--- src/rtl/load_store_unit_pkg.sv ---
// Shared definitions for the load/store unit and the load extension stage.
// Width codes, FSM state encoding, default timeout, width-class helpers.
// No logic of its own.
package load_store_unit_pkg;

    localparam int unsigned TIMEOUT_CYC_DEF = 255;

    // Width codes carried on req_aluOP / load_aluOP
    localparam logic [5:0] OP_BYTE  = 6'd0;
    localparam logic [5:0] OP_HALF  = 6'd1;
    localparam logic [5:0] OP_WORD  = 6'd2;
    localparam logic [5:0] OP_BYTEU = 6'd3;
    localparam logic [5:0] OP_HALFU = 6'd4;

    typedef enum logic [1:0] {
        S_IDLE   = 2'd0,
        S_REQ    = 2'd1,
        S_WAIT_R = 2'd2,
        S_DONE   = 2'd3
    } lsu_state_e;

    function automatic logic op_is_byte(input logic [5:0] op);
        return (op == OP_BYTE) || (op == OP_BYTEU);
    endfunction

    function automatic logic op_is_half(input logic [5:0] op);
        return (op == OP_HALF) || (op == OP_HALFU);
    endfunction

endpackage

--- src/rtl/load_store_unit_if.sv ---
// Core request / memory / load-result bundle of the load/store unit.
// No latency (wires only).
// Backpressure via req_ready (core side) and mem_gnt (memory side).
// slave : load_store_unit view; master : core + memory (testbench) view.
interface load_store_unit_if;
    logic        req_valid;
    logic        req_ready;
    logic        req_store;
    logic [5:0]  req_aluOP;
    logic [31:0] req_addr;
    logic [31:0] req_wdata;
    logic        mem_req;
    logic        mem_we;
    logic [31:0] mem_addr;
    logic [3:0]  mem_wstrb;
    logic [31:0] mem_wdata;
    logic        mem_gnt;
    logic        mem_rvalid;
    logic [31:0] mem_rdata;
    logic [31:0] load;
    logic [5:0]  load_aluOP;
    logic        load_valid;
    logic        st_done;
    logic        err_misalign;
    logic        err_timeout;

    modport slave (
        input  req_valid, req_store, req_aluOP, req_addr, req_wdata,
               mem_gnt, mem_rvalid, mem_rdata,
        output req_ready, mem_req, mem_we, mem_addr, mem_wstrb, mem_wdata,
               load, load_aluOP, load_valid, st_done, err_misalign, err_timeout
    );

    modport master (
        output req_valid, req_store, req_aluOP, req_addr, req_wdata,
               mem_gnt, mem_rvalid, mem_rdata,
        input  req_ready, mem_req, mem_we, mem_addr, mem_wstrb, mem_wdata,
               load, load_aluOP, load_valid, st_done, err_misalign, err_timeout
    );
endinterface

--- src/rtl/lsu_lane_align.sv ---
// Byte-lane alignment: store strobes/replicated data, misalign check, load lane extract.
// Latency: combinational.
// Backpressure: none.
// Ports: i_st_op/i_st_off/i_wdata -> o_misalign/o_wstrb/o_wdata (request side);
//        i_ld_op/i_ld_off/i_rdata -> o_rdata (read word shifted down, masked to width).
module lsu_lane_align
    import load_store_unit_pkg::*;
(
    input  logic [5:0]  i_st_op,
    input  logic [1:0]  i_st_off,
    input  logic [31:0] i_wdata,
    output logic        o_misalign,
    output logic [3:0]  o_wstrb,
    output logic [31:0] o_wdata,
    input  logic [5:0]  i_ld_op,
    input  logic [1:0]  i_ld_off,
    input  logic [31:0] i_rdata,
    output logic [31:0] o_rdata
);
    logic [31:0] w_shifted;

    always_comb begin
        o_misalign = 1'b0;
        o_wstrb    = 4'b0000;
        o_wdata    = i_wdata;
        if (op_is_byte(i_st_op)) begin
            o_wstrb = 4'b0001 << i_st_off;
            o_wdata = {4{i_wdata[7:0]}};
        end else if (op_is_half(i_st_op)) begin
            o_misalign = i_st_off[0];
            o_wstrb    = 4'b0011 << i_st_off;
            o_wdata    = {2{i_wdata[15:0]}};
        end else if (i_st_op == OP_WORD) begin
            o_misalign = |i_st_off;
            o_wstrb    = 4'b1111;
        end else begin
            // Undefined width codes are rejected like misaligned accesses
            o_misalign = 1'b1;
        end
    end

    assign w_shifted = i_rdata >> {i_ld_off, 3'b000};

    always_comb begin
        o_rdata = w_shifted;
        if (op_is_byte(i_ld_op)) begin
            o_rdata = {24'h0, w_shifted[7:0]};
        end else if (op_is_half(i_ld_op)) begin
            o_rdata = {16'h0, w_shifted[15:0]};
        end
    end
endmodule

--- src/rtl/load_store_unit.sv ---
// Load/store unit: one outstanding access, request latch, grant/rvalid timeout.
// Latency: store 2 cycles accept->st_done, load 3 cycles accept->load_valid (best case).
// Backpressure: req_ready only in IDLE; mem_req held until mem_gnt or timeout.
// Ports: clk, rst_n (async active-low), bus (load_store_unit_if.slave).
module load_store_unit
    import load_store_unit_pkg::*;
#(
    parameter int unsigned TIMEOUT_CYC = TIMEOUT_CYC_DEF
)
(
    input  logic              clk,
    input  logic              rst_n,
    load_store_unit_if.slave  bus
);
    localparam int unsigned CNT_W = $clog2(TIMEOUT_CYC + 1);

    lsu_state_e       r_state;
    lsu_state_e       w_state_nxt;
    logic             r_store;
    logic [5:0]       r_op;
    logic [29:0]      r_word_addr;
    logic [1:0]       r_off;
    logic [3:0]       r_wstrb;
    logic [31:0]      r_wdata;
    logic [CNT_W-1:0] r_cnt;
    logic [31:0]      r_load;
    logic [5:0]       r_load_op;
    logic             r_err_misalign;
    logic             r_err_timeout;

    logic             w_al_misalign;
    logic [3:0]       w_al_wstrb;
    logic [31:0]      w_al_wdata;
    logic [31:0]      w_al_rdata;
    logic             w_accept;
    logic             w_misalign;
    logic             w_cnt_clr;
    logic             w_cnt_inc;
    logic             w_capture;
    logic             w_timeout;
    logic             w_cnt_last;

    lsu_lane_align u_align (
        .i_st_op    (bus.req_aluOP),
        .i_st_off   (bus.req_addr[1:0]),
        .i_wdata    (bus.req_wdata),
        .o_misalign (w_al_misalign),
        .o_wstrb    (w_al_wstrb),
        .o_wdata    (w_al_wdata),
        .i_ld_op    (r_op),
        .i_ld_off   (r_off),
        .i_rdata    (bus.mem_rdata),
        .o_rdata    (w_al_rdata)
    );

    // Last stalled cycle before giving up on the memory
    assign w_cnt_last = (r_cnt == CNT_W'(TIMEOUT_CYC - 1));

    always_ff @(posedge clk or negedge rst_n) begin
        if (!rst_n) begin
            r_state <= S_IDLE;
        end else begin
            r_state <= w_state_nxt;
        end
    end

    always_comb begin
        w_state_nxt = r_state;
        w_accept    = 1'b0;
        w_misalign  = 1'b0;
        w_cnt_clr   = 1'b0;
        w_cnt_inc   = 1'b0;
        w_capture   = 1'b0;
        w_timeout   = 1'b0;
        case (r_state)
            S_IDLE: begin
                if (bus.req_valid) begin
                    if (w_al_misalign) begin
                        w_misalign = 1'b1;
                    end else begin
                        w_accept    = 1'b1;
                        w_cnt_clr   = 1'b1;
                        w_state_nxt = S_REQ;
                    end
                end
            end
            S_REQ: begin
                if (bus.mem_gnt) begin
                    if (r_store) begin
                        w_state_nxt = S_DONE;
                    end else if (bus.mem_rvalid) begin
                        // Grant and data in the same cycle: skip WAIT_R
                        w_capture   = 1'b1;
                        w_state_nxt = S_DONE;
                    end else begin
                        w_cnt_clr   = 1'b1;
                        w_state_nxt = S_WAIT_R;
                    end
                end else if (w_cnt_last) begin
                    w_timeout   = 1'b1;
                    w_state_nxt = S_IDLE;
                end else begin
                    w_cnt_inc = 1'b1;
                end
            end
            S_WAIT_R: begin
                if (bus.mem_rvalid) begin
                    w_capture   = 1'b1;
                    w_state_nxt = S_DONE;
                end else if (w_cnt_last) begin
                    w_timeout   = 1'b1;
                    w_state_nxt = S_IDLE;
                end else begin
                    w_cnt_inc = 1'b1;
                end
            end
            S_DONE: begin
                w_state_nxt = S_IDLE;
            end
            default: begin
                w_state_nxt = S_IDLE;
            end
        endcase
    end

    always_ff @(posedge clk or negedge rst_n) begin
        if (!rst_n) begin
            r_store        <= 1'b0;
            r_op           <= 6'd0;
            r_word_addr    <= 30'd0;
            r_off          <= 2'd0;
            r_wstrb        <= 4'd0;
            r_wdata        <= 32'd0;
            r_cnt          <= '0;
            r_load         <= 32'd0;
            r_load_op      <= 6'd0;
            r_err_misalign <= 1'b0;
            r_err_timeout  <= 1'b0;
        end else begin
            if (w_accept) begin
                r_store     <= bus.req_store;
                r_op        <= bus.req_aluOP;
                r_word_addr <= bus.req_addr[31:2];
                r_off       <= bus.req_addr[1:0];
                r_wstrb     <= bus.req_store ? w_al_wstrb : 4'd0;
                r_wdata     <= w_al_wdata;
            end
            if (w_cnt_clr) begin
                r_cnt <= '0;
            end else if (w_cnt_inc) begin
                r_cnt <= r_cnt + CNT_W'(1);
            end
            // load/load_aluOP only move when a load completes
            if (w_capture) begin
                r_load    <= w_al_rdata;
                r_load_op <= r_op;
            end
            r_err_misalign <= w_misalign;
            r_err_timeout  <= w_timeout;
        end
    end

    assign bus.req_ready    = (r_state == S_IDLE);
    assign bus.mem_req      = (r_state == S_REQ);
    assign bus.mem_we       = (r_state == S_REQ) & r_store;
    assign bus.mem_addr     = {r_word_addr, 2'b00};
    assign bus.mem_wstrb    = r_wstrb;
    assign bus.mem_wdata    = r_wdata;
    assign bus.load         = r_load;
    assign bus.load_aluOP   = r_load_op;
    assign bus.load_valid   = (r_state == S_DONE) & ~r_store;
    assign bus.st_done      = (r_state == S_DONE) & r_store;
    assign bus.err_misalign = r_err_misalign;
    assign bus.err_timeout  = r_err_timeout;
endmodule

--- src/flat_wrapper.sv ---
// flat-port wrapper written by rule: the top's interface ports become plain ports
module load_store_unit_flat import load_store_unit_pkg::*;
#(
    parameter int unsigned TIMEOUT_CYC = TIMEOUT_CYC_DEF
)
  (clk, rst_n, bus_req_valid, bus_req_store, bus_req_aluOP, bus_req_addr, bus_req_wdata, bus_mem_gnt, bus_mem_rvalid, bus_mem_rdata, bus_req_ready, bus_mem_req, bus_mem_we, bus_mem_addr, bus_mem_wstrb, bus_mem_wdata, bus_load, bus_load_aluOP, bus_load_valid, bus_st_done, bus_err_misalign, bus_err_timeout);
  load_store_unit_if bus_i ();
  input  logic clk;
  input  logic rst_n;
  input wire logic [$bits(bus_i.req_valid)-1:0] bus_req_valid;
  input wire logic [$bits(bus_i.req_store)-1:0] bus_req_store;
  input wire logic [$bits(bus_i.req_aluOP)-1:0] bus_req_aluOP;
  input wire logic [$bits(bus_i.req_addr)-1:0] bus_req_addr;
  input wire logic [$bits(bus_i.req_wdata)-1:0] bus_req_wdata;
  input wire logic [$bits(bus_i.mem_gnt)-1:0] bus_mem_gnt;
  input wire logic [$bits(bus_i.mem_rvalid)-1:0] bus_mem_rvalid;
  input wire logic [$bits(bus_i.mem_rdata)-1:0] bus_mem_rdata;
  output wire logic [$bits(bus_i.req_ready)-1:0] bus_req_ready;
  output wire logic [$bits(bus_i.mem_req)-1:0] bus_mem_req;
  output wire logic [$bits(bus_i.mem_we)-1:0] bus_mem_we;
  output wire logic [$bits(bus_i.mem_addr)-1:0] bus_mem_addr;
  output wire logic [$bits(bus_i.mem_wstrb)-1:0] bus_mem_wstrb;
  output wire logic [$bits(bus_i.mem_wdata)-1:0] bus_mem_wdata;
  output wire logic [$bits(bus_i.load)-1:0] bus_load;
  output wire logic [$bits(bus_i.load_aluOP)-1:0] bus_load_aluOP;
  output wire logic [$bits(bus_i.load_valid)-1:0] bus_load_valid;
  output wire logic [$bits(bus_i.st_done)-1:0] bus_st_done;
  output wire logic [$bits(bus_i.err_misalign)-1:0] bus_err_misalign;
  output wire logic [$bits(bus_i.err_timeout)-1:0] bus_err_timeout;
  assign bus_i.req_valid = bus_req_valid;
  assign bus_i.req_store = bus_req_store;
  assign bus_i.req_aluOP = bus_req_aluOP;
  assign bus_i.req_addr = bus_req_addr;
  assign bus_i.req_wdata = bus_req_wdata;
  assign bus_i.mem_gnt = bus_mem_gnt;
  assign bus_i.mem_rvalid = bus_mem_rvalid;
  assign bus_i.mem_rdata = bus_mem_rdata;
  assign bus_req_ready = bus_i.req_ready;
  assign bus_mem_req = bus_i.mem_req;
  assign bus_mem_we = bus_i.mem_we;
  assign bus_mem_addr = bus_i.mem_addr;
  assign bus_mem_wstrb = bus_i.mem_wstrb;
  assign bus_mem_wdata = bus_i.mem_wdata;
  assign bus_load = bus_i.load;
  assign bus_load_aluOP = bus_i.load_aluOP;
  assign bus_load_valid = bus_i.load_valid;
  assign bus_st_done = bus_i.st_done;
  assign bus_err_misalign = bus_i.err_misalign;
  assign bus_err_timeout = bus_i.err_timeout;
  load_store_unit #(.TIMEOUT_CYC(TIMEOUT_CYC)) u_core (.clk(clk), .rst_n(rst_n), .bus(bus_i));
endmodule
--- config.mk ---
export PLATFORM = asap7
export DESIGN_NAME = load_store_unit_flat
export DESIGN_NICKNAME = d
export VERILOG_FILES = /design/src/rtl/load_store_unit_pkg.sv /design/src/rtl/load_store_unit_if.sv /design/src/rtl/lsu_lane_align.sv /design/src/rtl/load_store_unit.sv /design/src/flat_wrapper.sv
export SDC_FILE = /design/constraint.sdc
export NUM_CORES = 1
export LEC_CHECK = 0
export BUFFER_PORTS_ARGS = -buffer_cell BUFx3_ASAP7_75t_R
export CAP_MARGIN = 20
export CORE_MARGIN = 1.5
export CORE_UTILIZATION = 54
export CORNER = TC
export CTS_CLUSTER_SIZE = 14
export DETAILED_ROUTE_END_ITERATION = 6
export PLACE_DENSITY = 0.85
export SETUP_SLACK_MARGIN = 40.0
export SLEW_MARGIN = 15
export SYNTH_ARGS = -nofsm -noshare
export SYNTH_HDL_FRONTEND = slang
export SYNTH_HIERARCHICAL = 1
export SYNTH_MINIMUM_KEEP_SIZE = 0
export SYNTH_SLANG_ARGS = --single-unit
--- constraint.sdc ---
# times in ps, capacitances in fF
create_clock -name clk -period 360 [get_ports clk]
set_input_delay 0 -clock clk [delete_from_list [all_inputs] [get_ports clk]]
set_output_delay 0 -clock clk [all_outputs]
set_load 3 [all_outputs]
After elaboration in Yosys (flattened, before gate mapping)
Cells that the tools add are included.
{ "word_totals": {"register_bits": 125, "input_bits": 108, "output_inout_bits": 113, "wordCells": 86} }
{ "classes": {"add_sub_neg": 1, "n_eq_ne": 13, "shifts": 3, "mux": 43, "n_bitwise": 4, "reduce_logical": 10} }
{ "op_table": {"columns": ["op", "n"], "rows": [
  ["$mux W32", 4],
  ["$shr A32 B5 Y32", 1],
  ["$mux W1", 22],
  ["$eq A6 B2 Y1 const B", 3],
  ["$mux W4", 4],
  ["$mux W8", 2],
  ["$eq A6 B1 Y1 const B", 2],
  ["$eq A6 B3 Y1 const B", 2],
  ["$logic_not A6 Y1", 2],
  ["$mux W2", 6],
  ["$add A8 B1 Y8 const B", 1],
  ["$eq A8 B8 Y1 const B", 1],
  ["$pmux W1 S2", 4],
  ["$pmux W2 S4", 1],
  ["$eq A2 B2 Y1 const B", 2],
  ["$logic_or A1 B1 Y1", 4],
  ["$ne A2 B2 Y1 const B", 2],
  ["$shl A1 B2 Y4 const A", 1],
  ["$shl A2 B2 Y4 const A", 1],
  ["$and A1 B1 Y1", 3],
  ["$eq A2 B1 Y1 const B", 1],
  ["$logic_not A2 Y1", 1],
  ["$reduce_and A2 Y1", 1],
  ["$reduce_bool A2 Y1", 1],
  ["other kinds (2)", 2]
]} }

Longest topological paths before layout
Gate-level depths: netlist of the first run.
{ "depth": {"word_depth": 8, "ltp_mapped": 9, "ltp_nobuf": 7} }

Hierarchy
Netlist of the first run, hierarchy kept.
{ "by_module_without_submodules": {"columns": ["mod", "n_inst", "cells_each", "area_per_inst_um2", "seq_area_each_um2"], "rows": [
  ["load_store_unit", 1, 553, 79.767, 47.385],
  ["lsu_lane_align", 1, 207, 19.596, 0.000]
]} }

Worst setup path after synthesis of the first run
OpenSTA, ideal clock, no wires.
{ "synth_path": {"kind": "input-to-reg", "start": "input bus_req_aluOP[3]", "end": "register u_core.r_wdata[0] (netlist: u_core/bus.mem_wdata[0])", "setup_time_ps": 19.2, "t_arrival_ps": 248.2, "required_ps": 340.8, "slack_ps": 92.6, "cell_stages": 9, "path_buffers": 3, "path_cell_list": "OR4x2 -> NOR2x2 -> BUFx6f -> AOI221x1 -> INVx1 -> AND3x1 -> BUFx3 -> BUFx2 -> AO21x1"} }
{ "synth_via": {"elab_chain_cells": 7, "elab_cells_between_ends": 14, "cone_classes": "eq/ne (4); mux (7); reduce/logical (3)"} }
{ "synth_rtl": {"columns": ["element", "line", "source"], "rows": [
  ["start: declaration", "flat_wrapper.sv:12", "input wire logic [$bits(bus_i.req_aluOP)-1:0] bus_req_aluOP;"],
  ["$eq A6 B2 Y1, or another cell as far along", "lsu_lane_align.sv:33", "end else if (i_st_op == OP_WORD) begin"],
  ["$mux W1 or $logic_or A1 B1 Y1 (tied branches)", "lsu_lane_align.sv:33, load_store_unit_pkg.sv:27", null],
  ["$mux W1", "lsu_lane_align.sv:29", "end else if (op_is_half(i_st_op)) begin"],
  ["$mux W1 (*)", "lsu_lane_align.sv:26", "if (op_is_byte(i_st_op)) begin"],
  ["net u_core.w_al_misalign", "load_store_unit.sv:31", "logic w_al_misalign;"],
  ["$mux W1 (*)", "load_store_unit.sv:78", "if (w_al_misalign) begin"],
  ["$mux W1 (*)", "load_store_unit.sv:77", "if (bus.req_valid) begin"],
  ["$mux W1 (*)", "load_store_unit.sv:75", "case (r_state)"],
  ["end signal: assignment", "load_store_unit.sv:146", "r_wdata <= w_al_wdata;"],
  ["end: declaration", "load_store_unit.sv:24", "logic [31:0] r_wdata;"]
]} }
Mark *: on every way through the listed nets, which the timed path passes. The rest lies on a longest branch.
A chain may end at the register's enable or synchronous reset.

Worst setup path after layout of the first run
{ "layout_path": {"start": "register u_core.r_state[0]", "end": "register u_core.r_load_op[2] (netlist: u_core/bus.load_aluOP[2])"} }
{ "layout_via": {"elab_chain_cells": 2, "elab_cells_between_ends": 3, "cone_classes": "eq/ne (2); mux (1)"} }
{ "layout_rtl": {"columns": ["element", "line", "source"], "rows": [
  ["start: declaration", "load_store_unit.sv:17", "lsu_state_e r_state;"],
  ["start signal: assignment", "load_store_unit.sv:63", "r_state <= w_state_nxt;"],
  ["$eq A2 B2 Y1 or $eq A2 B1 Y1 (tied branches)", "load_store_unit.sv:75", null],
  ["$pmux W1 S2 (*)", "load_store_unit.sv:75", null],
  ["end signal: assignment", "load_store_unit.sv:156", "r_load_op <= r_op;"],
  ["end: declaration", "load_store_unit.sv:27", "logic [5:0] r_load_op;"]
]} }
Every way passes the cells marked *; elsewhere a longest branch is shown, timed or not.

==> results of run 1 <==
==> final timing paths <==
path / to / slack [ps]
setup / recovery: u_core/bus.load_aluOP[2] / 39
hold / removal: u_core/r_word_addr[24] / 4
setup reg to reg: u_core/bus.load_aluOP[2] / 39
hold reg to reg: u_core/bus.load_aluOP[1] / 64
max in group asynchronous: u_core/r_op[1] / 283
min in group asynchronous: u_core/bus.mem_wdata[29] / 10
==> kinds of logic (layout without fill, tap and decap cells) <==
group	after synthesis	after routing
other	2	127
DFF	125	125
and+or+nand+nor	236	236
xor gates and xnor gates	5	5
AOI/OAI and AO/OA	214	214
buffers and inverters	178	722
==> sequential cells by signal, summed over array words and instances, names as in the netlist <==
signal / count
u_core/r_word_addr: 30
u_core/bus.err_misalign: 1
u_core/r_op: 6
u_core/r_state: 2
u_core/r_off: 2
u_core/bus.mem_wdata: 32
u_core/r_cnt: 8
u_core/bus.err_timeout: 1
u_core/bus.mem_wstrb: 4
u_core/r_store: 1
u_core/bus.load_aluOP: 6
u_core/bus.load: 32
==> power breakdown <==
group          internal [uW]  switching, uW  leakage (uW)
combinational            771            671        0.0990
sequential               625           97.6        0.0199
clock                    244            187       0.00712
total                   1640            956         0.126
==> synthesized netlist by cell type (all sizes together) <==
| cell type | count | area [um^2] |
|---|---|---|
| AND2 | 146 | 12.8 |
| AND3 | 22 | 1.92 |
| AND4 | 1 | 0.102 |
| AO21 | 173 | 15.2 |
| AO22 | 7 | 0.919 |
| AOI21 | 1 | 0.117 |
| AOI211 | 1 | 0.175 |
| AOI221 | 1 | 0.204 |
| BUF | 48 | 4.01 |
| DFFASRHQN | 125 | 47.4 |
| INV | 130 | 5.70 |
| NAND2 | 9 | 0.787 |
| NOR2 | 36 | 3.21 |
| NOR3 | 3 | 0.481 |
| OA21 | 13 | 1.33 |
| OA211 | 5 | 0.583 |
| OA22 | 8 | 1.17 |
| OAI21 | 5 | 0.583 |
| OR2 | 6 | 0.612 |
| OR3 | 10 | 0.875 |
| OR4 | 2 | 0.219 |
| OR5 | 1 | 0.117 |
| TIEHI | 1 | 0.0437 |
| TIELO | 1 | 0.0437 |
| XNOR2 | 1 | 0.160 |
| XOR2 | 4 | 0.642 |
==> through the flow <==
| stage | utilization | std cells | setup WS [ps] |
|---|---|---|---|
| floorplan | - | 885 | 92.6 |
| global placement | 0.695 | 1166 | 53.2 |
| detailed placement | 0.695 | 1166 | 46.0 |
| CTS | 0.822 | 1438 | 61.4 |
| global route | 0.859 | 1527 | 39.5 |
| finish | 0.859 | 1527 | 39.3 |
==> worst max-delay path, stage by stage, from the launching register on <==
cell and delay [ps]:
DFFASRHQNx1 81, INVx1 35, AND4x1 45, OA21x2 30, BUFx10 32, OA21x2 41
==> area by class of cell <==
| class | count | area [um^2] | share of cell area |
|---|---|---|---|
| Clock inverter | 11 | 1.20 | 0.00780 |
| Inverter | 130 | 5.70 | 0.0372 |
| Multi-Input combinational cell | 455 | 42.2 | 0.275 |
| Clock buffer | 20 | 3.98 | 0.0260 |
| Sequential cell | 125 | 47.4 | 0.309 |
| Tap cell | 98 | 2.86 | 0.0186 |
| Tie cell | 127 | 5.55 | 0.0362 |
| Timing Repair Buffer | 561 | 44.5 | 0.290 |
==> per-layer routing <==
layer / GRT usage / share of wire / up-vias
M5: 0.0424 / 0.054 / 0
M3: 0.275 / 0.53 / 959
M2: 0.245 / 0.28 / 5087
M6: 0 / 0 / 0
M1: - / - / 3578
M7: 0 / 0 / -
M4: 0.0528 / 0.13 / 184
==> layout by cell type, fill, tap and decap left out, types with 3 or more instances in the layout <==
cell type    Yosys  final
AND2x2         146    146
AND3x1          22     22
AO21x1         168    168
AO21x2           5      5
AO22x1           7      7
BUFx10           0     20
BUFx2           31    330
BUFx3           14    228
DFFASRHQNx1    125    125
INVx1          129    129
INVx3            0      3
INVx4            0      5
NAND2x1          9      9
NOR2x1          35     35
NOR3x1           3      3
OA211x2          5      5
OA21x2          13     13
OA22x2           8      8
OAI21x1          5      5
OR2x2            5      5
OR3x1           10     10
TIEHIx1          1    125
XOR2x2           4      4
==> results.md, run 1 <==
* Status: finished clean
* Syn Inst Count at 760
* Vias per cell at roughly 6.4
* Io pins at approximately 220
* Num CTS Buffers at 17
* First-pass GRT wire length at about 4.5 mm
* Register bit total from synthesis at 125
* F_max at roughly 3.1 GHz
* Crit Path Category: reg2reg
* Hold path start: bus_req_addr[26]
* Sinks on Clock Net at 125
* Required time of the critical path at approximately 420 ps
* Post-Syn Area per Cell at 0.131 um^2
* Hold-fix buffers, CTS at approximately 240
* Cell variety after synth at 35
* PostCTS Resize Cnt at 0
* Simple logic cell fraction of the synthesized area at 0.212
* Area growth, synth to finish at 54.3%
* Minimum clock period at around 320 ps
* Largest family of logic cells by synthesized area: simple AND/OR/NAND/NOR gates
* Die area at approximately 270 um^2
* Antenna diode count at 0
* Adder-Cell Fraction of Synth Area at 0
* CTS root buffer: BUFx4
* GR Util All Layers at 0.127
* Nets@finish at about 1,500
* Worst Hold Slack at roughly 4.3 ps
* Routed length per instance at between 2 and 2.5 um
* Die H at between 15 and 20 um
* Relative slew slack at 0.285
* Total of max-cap violations at 0
* Tightest Hold Check Type: in2reg
* WL M2 at 909 um
* Cells on worst reg2reg path at 5
* Core Region at between 150 and 200 um^2
* Critical Path Start: u_core/r_state[0]
* Vias at between 9,000 and 10,000
* PD cells at around 17,000 nW/um^2
* Pins over their slew limit at 0
* Clk pin slew, worst setup/hold paths at ~16 ps
* GRT overflow at 0
* Share of layout cells above drive strength 1 at 0.548
* Clock skew at 5.23 ps
* Detailed Route WL at ~3.3 mm
* Post-CTS Setup Inserts at 0
* Largest net degree at the start of global routing at 61
* Hold Path Cell Cnt at 6
* WP data arrival at just under 400 ps
* FF-to-FF Start: u_core/r_state[0]
* # rows at roughly 50
* Final hold violation count at 0
* DP Wirelength at ~1.8 mm
* Fill cell count at 691
* Crit end category: flop
* Placed inst area at between 100 and 150 um^2
* Startpoint Class: flop
* H-tree depth at 4
* DR WL M3 at between 1.5 and 2 mm
* XOR/XNOR Fraction of Synth Area at 0.00807
* Compound-Gate Fraction of Synth Area at 0.204
* RSZ-0062 raised after global routing: no
* Setup TNS at 0 ps
* Routed M4 length at 430 um
* Sequential fraction of the synthesis area at 0.477
* CP Max Fanout at 60
* Fin area at around 150 um^2
* Synth warn at 34
* Worst-Skew Late Latency at 83 ps
* I/O Buffers at approximately 220
* Worst slew pin tran at 229 ps
* Placer Congestion at slightly below 0.6
* Vias in the first global route at between 8,000 and 9,000
* Total power at roughly 2600 uW
* TritonCTS clock tree: done
* Leakage Power at 0.126 uW
* DR iter-0 viols at 316
* DRC violations left at 0
* ANT nets after route at 0
* Chip width at around 17 um
* Iteration count of the initial detailed-routing pass at 4
* CTS max path bufs at 2
* Mapped Area at around 99 um^2
* Final setup vio count at 0
* Initial Util at 0.556
* Maximum vdd drop at 5.09 mV
* Tcrit/Tclk final at 0.891
No activity file was read; power rests on OpenSTA's default activity.
==> run 2, diff against run 1 <==
--- a/config.mk
+++ b/config.mk
@@ -12,8 +12,7 @@
 export CORNER = TC
 export CTS_CLUSTER_SIZE = 14
 export DETAILED_ROUTE_END_ITERATION = 6
-export PLACE_DENSITY = 0.85
-export SETUP_SLACK_MARGIN = 40.0
+export PLACE_DENSITY = 0.81
 export SLEW_MARGIN = 15
 export SYNTH_ARGS = -nofsm -noshare
 export SYNTH_HDL_FRONTEND = slang
==> run 2 against run 1 <==
Net effect: worst setup slack improved by 4.3 ps; combinational power barely moved; hold slack got worse by 0.33 ps; maximum frequency rose by 1.4%; first-iteration DRC count fell by 37%; largest cell class unchanged.
==> results.md, run 2 (same netlist as run 1, synthesis figures left out) <==
* Chip width at 16.6 um (unchanged)
* CTS max path bufs at 2 (unchanged)
* Maximum vdd drop at 5.02 mV (was 5.09 mV)
* Clock skew at 6.54 ps (was 5.23 ps)
* Pins over their slew limit at 0 (unchanged)
* PostCTS Resize Cnt at 0 (unchanged)
* RSZ-0062 raised after global routing: no (unchanged)
* Area growth, synth to finish at 55.7% (was 54.3%)
* Detailed Route WL at 3.31 mm (was 3.26 mm)
* Commonest cells after routing, fill and taps aside: BUFx2, BUFx3, AO21x1 (unchanged)
* Worst-Skew Late Latency at 85 ps (was 83 ps)
* Die H at 16.6 um (unchanged)
* WP data arrival at 382 ps (was 384 ps)
* Num CTS Buffers at 17 (unchanged)
* Routed length per instance at 2.15 um (was 2.14 um)
* Share of layout cells above drive strength 1 at 0.553 (was 0.548)
* Core Region at 179 um^2 (unchanged)
* CTS root buffer: BUFx4 (unchanged)
* Minimum clock period at 316 ps (was 321 ps)
* Initial Util at 0.556 (unchanged)
* Required time of the critical path at 426 ps (was 423 ps)
* Placer Congestion at 0.567 (was 0.589)
* Antenna diode count at 0 (unchanged)
* CP Max Fanout at 38 (was 60)
* # rows at 49 (unchanged)
* Final core utilization at 0.866 (was 0.859)
* Vias in the first global route at 8,631 (was 8,615)
* Tightest Hold Check Type: in2reg (unchanged)
* Relative slew slack at 0.268 (was 0.285)
* Crit Path Category: reg2reg (unchanged)
* Vias at 10,000 (was 9,808)
* Leakage Power at 0.127 uW (was 0.126 uW)
* Die area at 274 um^2 (unchanged)
* Vias per cell at 6.50 (was 6.42)
* Final hold violation count at 0 (unchanged)
* DP Wirelength at 1.84 mm (was 1.83 mm)
* DR iter-0 viols at 199 (was 316)
* Status: finished clean (unchanged)
* PD cells at 16,800 nW/um^2 (was 16,900 nW/um^2)
* GR Util All Layers at 0.126 (was 0.127)
* ANT nets after route at 0 (unchanged)
* First-pass GRT wire length at 4.49 mm (was 4.50 mm)
* Nets@finish at 1,539 (was 1,525)
* H-tree depth at 4 (unchanged)
* Fill cell count at 679 (was 691)
* Hold-fix buffers, CTS at 242 (was 241)
* Worst slew pin tran at 234 ps (was 229 ps)
* F_max at 3.16 GHz (was 3.12 GHz)
* TritonCTS clock tree: done (unchanged)
* DRC violations left at 0 (unchanged)
* Largest net degree at the start of global routing at 51 (was 61)
* Total of max-cap violations at 0 (unchanged)
* Setup TNS at 0 ps (unchanged)
* Io pins at 221 (unchanged)
* Crit end category: flop (unchanged)
* Post-CTS Setup Inserts at 0 (unchanged)
* Sinks on Clock Net at 125 (unchanged)
* GRT overflow at 0 (unchanged)
* Final setup vio count at 0 (unchanged)
* Most common cell after layout, fill and taps aside: BUFx2 (unchanged)
* Iteration count of the initial detailed-routing pass at 4 (unchanged)
* Tcrit/Tclk final at 0.879 (was 0.891)
* I/O Buffers at 218 (unchanged)
* Clk pin slew, worst setup/hold paths at 17 ps (was 16 ps)
* Startpoint Class: flop (unchanged)
-- run 2: final cells by class --
type	count	area [um^2]	area share
tie	127	5.55	0.0359
clock buffer	19	3.65	0.0236
sequential	125	47.4	0.306
multi-input combinational	455	42.2	0.273
clock inverter	13	1.74	0.0112
timing repair buffer	575	45.6	0.295
inverter	130	5.70	0.0369
tap	98	2.86	0.0185
-- run 2: worst max-delay path, cell delays in order (launching register included) --
cell and delay, ps:
DFFASRHQNx1 87, NAND2x1 38, OR3x1 33, BUFx3 53, AND2x2 37, AO21x1 17
BUFx2 20
-- run 2: final timing paths --
check / from / endpoint / slack [ps] / cells past startpoint
hold / removal: bus_req_addr[20] / u_core/r_word_addr[18] / 4 / 6
max in group asynchronous: rst_n / u_core/r_cnt[7] / 264 / 6
hold reg to reg: u_core/r_op[5] / u_core/bus.load_aluOP[5] / 69 / 2
min in group asynchronous: rst_n / u_core/bus.load_aluOP[4] / 15 / 7
setup reg to reg: u_core/r_state[1] / u_core/bus.mem_wdata[6] / 44 / 6
setup / recovery: u_core/r_state[1] / u_core/bus.mem_wdata[6] / 44 / 6
-- run 2: per-stage QoR --
stage / worst slack [ps] / std cells / total power (uW) / cell area, um^2 / hold WS (ps)
after floorplan: 92.6 / 885 / 1610 / 105 / -21.2
after global placement: 53.3 / 1168 / 1970 / 124 / 21.7
after detailed placement: 47.4 / 1168 / 1980 / 124 / 21.1
after CTS: 56.8 / 1442 / 2540 / 147 / -33.4
after global routing: 38.6 / 1542 / 2670 / 155 / -0.114
final: 43.6 / 1542 / 2600 / 155 / 3.93
-- run 2: per-layer routing --
metal,global-route usage,part of all wire,vias up,wire [um]
M1,-,-,3607,-
M2,0.254,0.29,5226,946
M3,0.263,0.53,1018,1770
M4,0.0538,0.13,178,431
M5,0.0466,0.049,0,163
M6,0,0,0,0
M7,0,0,-,0
-- run 2: report_power, final --
group | internal, uW | total (uW) | switching, uW | leakage (uW)
clock | 230 | 432 | 202 | 0.00703
combinational | 773 | 1450 | 675 | 0.100
sequential | 625 | 723 | 98.1 | 0.0199
